File: src/rtl/bcd_counter_mux.sv
// N-digit BCD up/down counter with tick prescaler, parallel load and a
// multiplexed active-low 7-segment driver. Optional macro: BCD_LEADING_ZERO_BLANK_EN.
module bcd_counter_mux #(
    parameter int DIGITS    = 4,
    parameter int CLK_HZ    = 50_000_000,
    parameter int TICK_HZ   = 4,
    parameter int SCAN_LOG2 = 18
) (
    input  logic                  clk,
    input  logic                  rst_n,
    input  logic                  en,
    input  logic                  up,
    input  logic                  load,
    input  logic [4*DIGITS-1:0]   load_val,
    output logic [4*DIGITS-1:0]   count,
    output logic                  tick,
    output logic                  wrap,
    output logic [6:0]            seg,
    output logic [DIGITS-1:0]     an
);

    localparam int DIV       = CLK_HZ / TICK_HZ;
    localparam int PW        = $clog2(DIV);
    localparam int IDXW      = (DIGITS > 1) ? $clog2(DIGITS) : 1;
    localparam int SW        = SCAN_LOG2 + IDXW;
    localparam int SCAN_LAST = DIGITS * (2 ** SCAN_LOG2) - 1;

    // One BCD step over all digits; the top bit is the final carry/borrow,
    // which is set exactly when the value wrapped.
    function automatic logic [4*DIGITS:0] bcd_step(input logic [4*DIGITS-1:0] v,
                                                   input logic dir_up);
        logic [4*DIGITS-1:0] r;
        logic                c;
        logic [3:0]          d;
        r = v;
        c = 1'b1;
        for (int i = 0; i < DIGITS; i++) begin
            d = v[4*i +: 4];
            if (c) begin
                if (dir_up) begin
                    if (d == 4'd9) begin
                        r[4*i +: 4] = 4'd0;
                    end else begin
                        r[4*i +: 4] = d + 4'd1;
                        c = 1'b0;
                    end
                end else begin
                    if (d == 4'd0) begin
                        r[4*i +: 4] = 4'd9;
                    end else begin
                        r[4*i +: 4] = d - 4'd1;
                        c = 1'b0;
                    end
                end
            end else begin
                r[4*i +: 4] = d;
            end
        end
        return {c, r};
    endfunction

    function automatic logic [4*DIGITS-1:0] sanitize(input logic [4*DIGITS-1:0] v);
        logic [4*DIGITS-1:0] r;
        for (int i = 0; i < DIGITS; i++) begin
            r[4*i +: 4] = (v[4*i +: 4] > 4'd9) ? 4'd0 : v[4*i +: 4];
        end
        return r;
    endfunction

    function automatic logic [6:0] seg_decode(input logic [3:0] d);
        logic [6:0] s;
        case (d)
            4'd0:    s = 7'h40;
            4'd1:    s = 7'h79;
            4'd2:    s = 7'h24;
            4'd3:    s = 7'h30;
            4'd4:    s = 7'h19;
            4'd5:    s = 7'h12;
            4'd6:    s = 7'h02;
            4'd7:    s = 7'h78;
            4'd8:    s = 7'h00;
            4'd9:    s = 7'h10;
            default: s = 7'h7F;
        endcase
        return s;
    endfunction

`ifdef BCD_LEADING_ZERO_BLANK_EN
    // Bit i set when digit i and everything above it are zero; digit 0 never blanks.
    function automatic logic [DIGITS-1:0] lead_zero(input logic [4*DIGITS-1:0] v);
        logic [DIGITS-1:0] r;
        logic              nz;
        nz = 1'b0;
        for (int i = DIGITS - 1; i >= 0; i--) begin
            nz   = nz | (v[4*i +: 4] != 4'd0);
            r[i] = ~nz & (i != 0);
        end
        return r;
    endfunction
`endif

    logic [PW-1:0]         presc_q, presc_d;
    logic                  tick_q, tick_d;
    logic [4*DIGITS-1:0]   count_q, count_d;
    logic                  wrap_q, wrap_d;
    logic [SW-1:0]         scan_q, scan_d;
    logic [4*DIGITS:0]     step_s;
    logic [IDXW-1:0]       idx_s;
    logic [3:0]            digit_s;
    logic                  blank_s;

    // Prescaler and tick pulse: free-running, independent of en/load.
    always_comb begin
        if (presc_q == PW'(DIV - 1)) begin
            presc_d = '0;
            tick_d  = 1'b1;
        end else begin
            presc_d = presc_q + PW'(1);
            tick_d  = 1'b0;
        end
    end

    // Counter next state: load beats a step, wrap only on a real step.
    always_comb begin
        step_s = bcd_step(count_q, up);
        if (load) begin
            count_d = sanitize(load_val);
            wrap_d  = 1'b0;
        end else if (tick_q && en) begin
            count_d = step_s[4*DIGITS-1:0];
            wrap_d  = step_s[4*DIGITS];
        end else begin
            count_d = count_q;
            wrap_d  = 1'b0;
        end
    end

    // Scan counter wraps explicitly so non-power-of-2 digit counts work.
    always_comb begin
        if (scan_q == SW'(SCAN_LAST)) begin
            scan_d = '0;
        end else begin
            scan_d = scan_q + SW'(1);
        end
    end

    // State registers.
    always_ff @(posedge clk or negedge rst_n) begin
        if (!rst_n) begin
            presc_q <= '0;
            tick_q  <= 1'b0;
            count_q <= '0;
            wrap_q  <= 1'b0;
            scan_q  <= '0;
        end else begin
            presc_q <= presc_d;
            tick_q  <= tick_d;
            count_q <= count_d;
            wrap_q  <= wrap_d;
            scan_q  <= scan_d;
        end
    end

    assign idx_s = scan_q[SW-1:SCAN_LOG2];

    // Display mux: anode select, digit select and blanking from registers.
    always_comb begin
        an      = '1;
        digit_s = 4'd0;
        blank_s = 1'b0;
        for (int i = 0; i < DIGITS; i++) begin
            if (idx_s == IDXW'(i)) begin
                an[i]   = 1'b0;
                digit_s = count_q[4*i +: 4];
`ifdef BCD_LEADING_ZERO_BLANK_EN
                blank_s = lead_zero(count_q)[i];
`else
                blank_s = 1'b0;
`endif
            end else begin
                an[i] = 1'b1;
            end
        end
        if (blank_s) begin
            seg = 7'h7F;
        end else begin
            seg = seg_decode(digit_s);
        end
    end

    assign count = count_q;
    assign tick  = tick_q;
    assign wrap  = wrap_q;

endmodule

File: config.mk
export PLATFORM = asap7
export DESIGN_NAME = bcd_counter_mux
export DESIGN_NICKNAME = d
export VERILOG_FILES = /design/src/rtl/bcd_counter_mux.sv
export SDC_FILE = /design/constraint.sdc
export NUM_CORES = 1
export LEC_CHECK = 0
export BUFFER_PORTS_ARGS = -buffer_cell BUFx2_ASAP7_75t_R
export CORE_MARGIN = 1.2
export CORE_UTILIZATION = 25
export CORNER = WC
export CTS_CLUSTER_DIAMETER = 15
export CTS_CLUSTER_SIZE = 8
export DETAILED_ROUTE_END_ITERATION = 7
export PLACE_DENSITY = 0.51
export SLEW_MARGIN = 10
export SYNTH_ARGS = -nofsm -noshare
export SYNTH_HDL_FRONTEND = slang
export SYNTH_SLANG_ARGS = --single-unit
File: constraint.sdc
# times in ps, capacitances in fF
create_clock -name clk -period 1420 [get_ports clk]
set_clock_uncertainty 5 [all_clocks]
set_input_delay 71 -clock clk [delete_from_list [all_inputs] [get_ports clk]]
set_output_delay 71 -clock clk [all_outputs]
set_load 1 [all_outputs]
==> results of run 1 <==
-- worst max-delay path: cells and delay by family (launching register included) --
kind            cells  cell delay, ps
compound gates      4             225
buf+inv             2              93
flops               1             128
simple gates        1              36
-- synth_stat cells, types with 2 or more instances --
cell	n	area [um2]
AO32x1	5	0.5832
NAND2x1	21	1.837
AO222x2	2	0.3499
AO21x1	43	3.762
AND4x1	10	1.021
AOI21x1	5	0.5832
AOI22x1	2	0.2916
AND2x2	18	1.575
XOR2x2	20	3.208
OR2x2	17	1.487
OR3x1	26	2.274
AND3x1	19	1.662
DFFASRHQNx1	62	23.50
OR5x1	2	0.2333
INVx1	35	1.531
NOR2x1	24	2.100
BUFx2	23	1.677
XNOR2x2	11	1.764
OA21x2	18	1.837
OAI21x1	16	1.866
OA22x2	2	0.2916
XNOR2x1	2	0.3499
AOI211x1	2	0.3499
OR4x1	15	1.531
AND5x1	2	0.2333
OA211x2	14	1.633
-- final cells by class --
cell class              count  area, um2
fillers                  1098      162.8
well taps                 112      3.266
repair buffers             54      4.068
clock buffers              15      1.954
inverters                  35      1.531
tie cells                  62      2.712
clock inverters             1    0.07290
flip-flops and latches     62      23.50
multi-input cells         308      32.78
-- per-layer routing --
| metal | GRT usage [%] | share of wire, % | vias to the layer above |
|---|---|---|---|
| M3 | 9.662 | 51 | 190 |
| M1 | - | - | 1644 |
| M2 | 10.25 | 39 | 2382 |
| M6 | 0 | 0 | 0 |
| M7 | 0 | 0 | - |
| M4 | 1.772 | 6.2 | 42 |
| M5 | 1.407 | 3.2 | 0 |
-- through the flow --
step	setup WS, ps	power (mW)	hold WS, ps
finish	769.2	0.08680	13.71
global route	742.1	0.09036	9.992
CTS	734.2	0.08762	12.68
detailed placement	831.3	0.05292	89.28
global placement	842.4	0.05282	87.94
floorplan	880.3	0.04764	37.75
-- flip-flops by register name, summed over array words and instances (netlist names) --
name / cells
tick: 1
count: 16
scan_q: 20
presc_q: 24
wrap: 1
-- kinds of logic after synthesis --
| logic type | after synthesis |
|---|---|
| compound gates | 114 |
| xor+xnor | 34 |
| buf+inv | 60 |
| flops | 62 |
| other cells | 1 |
| simple gates | 160 |
-- how the worst max path moves through the flow --
stage	end	slack (ps)	cells after the start
2_1_floorplan	presc_q[17]	880	8
3_3_place_gp	count[12]	842	7
3_5_place_dp	count[12]	831	7
4_1_cts	seg[6]	734	7
6_report	seg[3]	769	7
5_1_grt	seg[6]	742	7
-- power by group through the flow --
| stage | logic, mW | registers [mW] | clock network (mW) |
|---|---|---|---|
| floorplan | 0.0192 | 0.0284 | 0 |
| global placement | 0.0221 | 0.0307 | 0 |
| detailed placement | 0.0222 | 0.0307 | 0 |
| CTS | 0.0223 | 0.0300 | 0.0353 |
| global route | 0.0235 | 0.0302 | 0.0367 |
| finish | 0.0222 | 0.0300 | 0.0346 |
==> results by group, run 1 <==
Routing
  – Routed wl M4: approximately 77 um
  – DRT Pass-1 Iters: 4
  – WL/cell: 1.903 um
  – Vias per inst: around 6.6
  – Via count: 4258
  – Routed Antenna Nets: 0
  – First DRT Iteration DRCs: 93
  – WL final: 1235 um
  – Wire length on M3: 636 um
  – M2 Wirelength: a little under 500 um
  – Remaining DRCs: 0

Clock network
  – Clock Tree Root: BUFx4
  – Hold_buf cts: 1
  – CTS-repair resized insts: 0
  – Clock sink total: 62
  – Inserted Clock Buffers: 9
  – Worst-Skew Late Latency: slightly above 90 ps
  – Clock Path Buffers: 2
  – Setup Buffers After CTS: 0
  – Clock-pin slew on the worst setup and hold paths: 31 ps
  – H-Tree Depth: 3
  – TritonCTS clock tree: built

Timing
  – Max Slew Vio Count: 0
  – Worst slew pin tran: 218.2 ps
  – Slew headroom: 31.80%
  – Period utilisation layout: 45.83%
  – Final hold viol count: 0
  – RSZ-0062 raised after global routing: false
  – Setup TNS: 0 ps
  – Final setup violation count: 0
  – Max Clock Freq: 1536 MHz
  – Final period demand of the worst path: 650.8 ps

Synthesis
  – Async SR Flop Fraction: 100.0%
  – Cell count after synthesis: between 400 and 500
  – Main combinational cell family by area after synthesis: simple AND/OR/NAND/NOR gates
  – Register bit total from synthesis: between 60 and 70
  – Distinct cells, synth: 41
  – Compound-Gate Fraction of Synth Area: 21.01%
  – YS warnings: 1
  – Post-synthesis adder-cell area fraction: 0%
  – Simple-Gate Fraction of Synth Area: 24.64%
  – Top FF cell, synth: DFFASRHQNx1
  – Sequential share of the synthesized area: roughly 39%
  – Netlist Area Pre-Place: 59.76 um2
  – Syn Area/Cell: ~0.14 um2
  – XOR/XNOR Fraction of Synth Area: 9.197%

Global routing
  – First-pass GRT wire length: approximately 2000 um
  – Vias in the first global route: 3993
  – GRT Residual Overflow: 0
  – GRT Overall Usage: approximately 4.7%
  – Pin count of the biggest net entering global routing: 38

Setup path
  – Startpoint Class: flip-flop
  – R2R Path Start: presc_q[0]
  – Most frequent CP cell: AO21x1
  – CP max stage cell: DFFASRHQNx1
  – Reg2Reg Depth: 6
  – Crit path capture type: output pin
  – Worst r2r dst: presc_q[23]
  – Crit-path cells: INVx1 > OA211x2 > AO21x1 > OA22x2 > AO21x1 > OR2x2 > BUFx2
  – Arrival time at the worst endpoint: 575 ps
  – Critical Path RT: 1344 ps
  – CP peak stage delay: 128 ps
  – Critical Setup Path Class: flip-flop to output pin
  – Flop2flop setup slack: about 860 ps
  – Critical Path Fanout Max: 8
  – Crit path launch: scan_q[19]

Power and ir drop
  – Clock group share of total power: 39.8%
  – Reg power frac: around 35%
  – P_int: 58.05 uW
  – Net Sw Frac: 32.29%
  – Combinational share of power: approximately a quarter
  – Leak: 714.2 nW
  – Peak VDD IR: around 380 uV
  – Power per cell area: 1242 nW/um2
  – Switching pwr: about 28 uW

Placed design
  – Placed cell areas: 67.52 um2
  – Placed insts: 630
  – GPL Wtd Cong: 0.5343
  – DPL Wire Length: 930.2 um
  – Buffers on Ports: 49

Cells and area
  – Util after Layout: 30.03%
  – ANT cells: 0
  – Final Cell Area: 69.88 um2
  – Share of layout cells above drive strength 1: between 30% and 40%
  – Area delta synth->final: 16.93%
  – Most frequent cells in the layout: DFFASRHQNx1, TIEHIx1, BUFx2, AO21x1, INVx1
  – Final nets: 553
  – Layout Cells excl Fill: ~650

Floorplan
  – Core Rows: between 50 and 60
  – Core footprint: roughly 230 um2
  – Io pins: 50
  – Die extent in x: 17.86 um
  – Initial Util: between 20% and 30%
  – Die height: 17.86 um
  – Die area: 319.0 um2

Hold path
  – Min-Delay Endpoint: count[7]
  – HP Start: load_val[5]
  – Worst min path class: primary input to flip-flop
  – Hold path cells: 3

Status
  – Status: complete, no violations

Run
  – Total of max-cap violations: 0
Note: power is estimated with default switching activity, not from simulation.
==> inputs of run 2 (changes only) <==
==> constraint.sdc (replaced) <==
# times in ps, capacitances in fF
create_clock -name clk -period 650 [get_ports clk]
set_clock_uncertainty 5 [all_clocks]
set_input_delay 32.5 -clock clk [delete_from_list [all_inputs] [get_ports clk]]
set_output_delay 32.5 -clock clk [all_outputs]
set_load 1 [all_outputs]
==> run 2 against run 1 <==
Clock power up 120%; die area is the same; critical path depth did not move; combinational power up 120%; design area up 2.0%; routed wire length is 0.32% higher; sequential cell count is the same; register-to-register slack got worse by 770 ps; final cell count is 3.1% higher; via count grew 2.5%.
==> results by group, run 2 (same netlist as run 1, synthesis figures left out) <==
Status
  – Status: complete, no violations

Power and ir drop
  – P_int: 125.1 uW (+120%)
  – Switching pwr: 63.15 uW (+130%)
  – Reg power frac: 34.3% (-0.3 points)
  – Combinational share of power: 26.4% (+0.9 points)
  – Power per cell area: 2652 nW/um2 (+110%)
  – Leak: 732.9 nW (+2.6%)
  – Peak VDD IR: 784.4 uV (+110%)
  – Net Sw Frac: 33.42% (+1.1 points)
  – Clock group share of total power: 39.3% (-0.5 points)

Timing
  – Final setup violation count: 0 (unchanged)
  – Setup TNS: 0 ps (unchanged)
  – Slew headroom: 23.75% (-8.0 points)
  – Period utilisation layout: 95.00%
  – Worst Slack Setup Final: 32.49 ps (-736.7 ps)
  – Worst slew pin tran: 244.0 ps (+25.74 ps)
  – Max Clock Freq: between 1500 and 2000 MHz
  – Final hold viol count: 0 (unchanged)
  – RSZ-0062 raised after global routing: false
  – Max Slew Vio Count: 0 (unchanged)
  – Final period demand of the worst path: between 600 and 700 ps

Global routing
  – M2 usage: 10.37% (+0.12 points)
  – Top Usage Layer GRT: M2
  – GRT Overall Usage: 4.705% (-0.026 points)
  – Pin count of the biggest net entering global routing: 43 (+13%)
  – Vias in the first global route: 4080 (+2.2%)
  – Grt M3 use: 9.700% (+0.037 points)
  – GRT Residual Overflow: 0 (unchanged)
  – M4 layer usage reported by global route: 1.480% (-0.29 points)
  – First-pass GRT wire length: 1990 um (+0.40%)

Cells and area
  – Most common cell after layout, fill and taps aside: BUFx2
  – Final nets: 573 (+3.6%)
  – Fill count: 1092 (-0.55%)
  – ANT cells: 0 (unchanged)
  – Most frequent cells in the layout: BUFx2, DFFASRHQNx1, TIEHIx1, AO21x1, INVx1
  – Largest register FFs: 24 (unchanged)
  – Area delta synth->final: 19.23%
  – Top reg by flops: presc_q
  – Layout Cells excl Fill: 669 (+3.1%)
  – Share of layout cells above drive strength 1: 36.09% (+2.4 points)

Setup path
  – Most frequent CP cell: AO21x1
  – Crit-path cells: INVx1 > OA211x2 > AO21x1 > OA22x2 > AO21x1 > OR2x2 > BUFx2
  – Critical Path Fanout Max: 8 (unchanged)
  – Crit path capture type: output pin
  – Crit path launch: scan_q[19]
  – Worst r2r dst: presc_q[23]
  – CP top delay family: compound AO/OA/AOI/OAI gates
  – Arrival time at the worst endpoint: 580 ps (+5 ps)
  – CP Buf/Inv Count: 2 (unchanged)
  – CP peak stage delay: 130 ps (about the same)
  – Worst Setup EP: seg[3]
  – Critical Setup Path Class: flip-flop to output pin
  – CP max stage cell: DFFASRHQNx1
  – Reg2Reg Depth: 6 (unchanged)
  – Critical Path RT: 613 ps (-732 ps)
  – Flop2flop setup slack: 92 ps (-769 ps)
  – Startpoint Class: flip-flop
  – Number of cells on the critical path: 7 (unchanged)
  – R2R Path Start: presc_q[0]

Floorplan
  – Core footprint: 232.7 um2 (unchanged)
  – Initial Util: 25.68% (unchanged)
  – Die area: 319.0 um2 (unchanged)
  – Io pins: 50 (unchanged)
  – Die height: 17.86 um (unchanged)
  – Die extent in x: 17.86 um (unchanged)
  – Core Rows: 56 (unchanged)

Clock network
  – Clock Tree Root: BUFx4
  – Setup Buffers After CTS: 0 (unchanged)
  – TritonCTS clock tree: built
  – Clock sink total: 62 (unchanged)
  – Clock-pin slew on the worst setup and hold paths: 33 ps (+2 ps)
  – Worst-Skew Late Latency: 91 ps (about the same)
  – Clock Path Buffers: 2 (unchanged)
  – Hold_buf cts: 19 (+18)
  – Inserted Clock Buffers: 9 (unchanged)
  – H-Tree Depth: 3 (unchanged)

Routing
  – Via count: 4363 (+2.5%)
  – WL/cell: 1.852 um (-2.7%)
  – DRT Pass-1 Iters: 2 (-2)
  – Routed Antenna Nets: 0 (unchanged)
  – First DRT Iteration DRCs: 83 (-11%)
  – Vias per inst: 6.522 (-0.60%)
  – Remaining DRCs: 0 (unchanged)
  – WL final: 1239 um (+0.32%)

Placed design
  – GPL Wtd Cong: 0.5272 (-1.3%)
  – Placed insts: 634 (+0.63%)
  – Dpl ws: 93.90 ps (-737.4 ps)
  – DPL Wire Length: 939.1 um (+0.96%)
  – Buffers on Ports: 49 (unchanged)

Run
  – Total of max-cap violations: 0 (unchanged)

Hold path
  – Worst min path class: primary input to flip-flop
-- run 2: cell count changes in the layout (fill, tap and decap cells not counted) --
cell,delta
BUFx8,-2
BUFx10,+1
BUFx2,+20
BUFx4f,-1
INVx4,+2
-- run 2: final cells by class --
type                       instances  area [um2]  area share, %
clock inverter                     3      0.2479         0.3479
inverter                          35       1.531          2.149
sequential                        62       23.50          32.99
tie                               62       2.712          3.806
clock buffer                      13       1.735          2.435
timing repair buffer              74       5.482          7.694
multi-input combinational        308       32.78          46.00
tap                              112       3.266          4.584
-- run 2: per-layer routing --
layer | routed length [um] | share of wire [%] | up-vias
M5 | 39 | 3.1 | 0
M6 | 0 | 0 | 0
M1 | - | - | 1684
M4 | 74 | 6.0 | 38
M2 | 502 | 41 | 2460
M7 | 0 | 0 | -
M3 | 623 | 50 | 181
-- run 2: worst min-delay path, stage by stage --
cell	delay (ps)
BUFx2	25
AO32x1	39
AO21x1	29
-- run 2: worst min path at each step --
| stage | startpoint | to | slack, ps | depth (start not counted) |
|---|---|---|---|---|
| after floorplan | rst_n | count[0] | -0.7 | 0 |
| after detailed placement | rst_n | presc_q[19] | 69 | 1 |
| final | load_val[1] | count[1] | 5 | 3 |
| after global placement | rst_n | presc_q[19] | 68 | 1 |
| after CTS | load_val[1] | count[1] | 0.9 | 3 |
| after global routing | load_val[1] | count[1] | 0.1 | 3 |
-- run 2: power groups by stage --
stage	Sequential (mW)	Combinational, mW	Clock (mW)
2_1_floorplan	0.0620	0.0414	0
5_1_grt	0.0650	0.0530	0.0793
3_3_place_gp	0.0662	0.0481	0
3_5_place_dp	0.0663	0.0486	0
4_1_cts	0.0647	0.0503	0.0763
6_report	0.0647	0.0499	0.0744
-- run 2: stage by stage --
| stage | instance area (um2) | hold slack (ps) | util, % | total power [mW] |
|---|---|---|---|---|
| 6_report | 71.25 | 4.772 | 30.62 | 0.1890 |
| 5_1_grt | 71.25 | 0.1411 | 30.62 | 0.1973 |
| 4_1_cts | 71.25 | 0.8882 | 30.62 | 0.1913 |
| 3_5_place_dp | 67.81 | 69.46 | 29.14 | 0.1148 |
| 3_3_place_gp | 67.81 | 68.13 | 29.14 | 0.1143 |
| 2_1_floorplan | 62.43 | -0.7478 | - | 0.1033 |
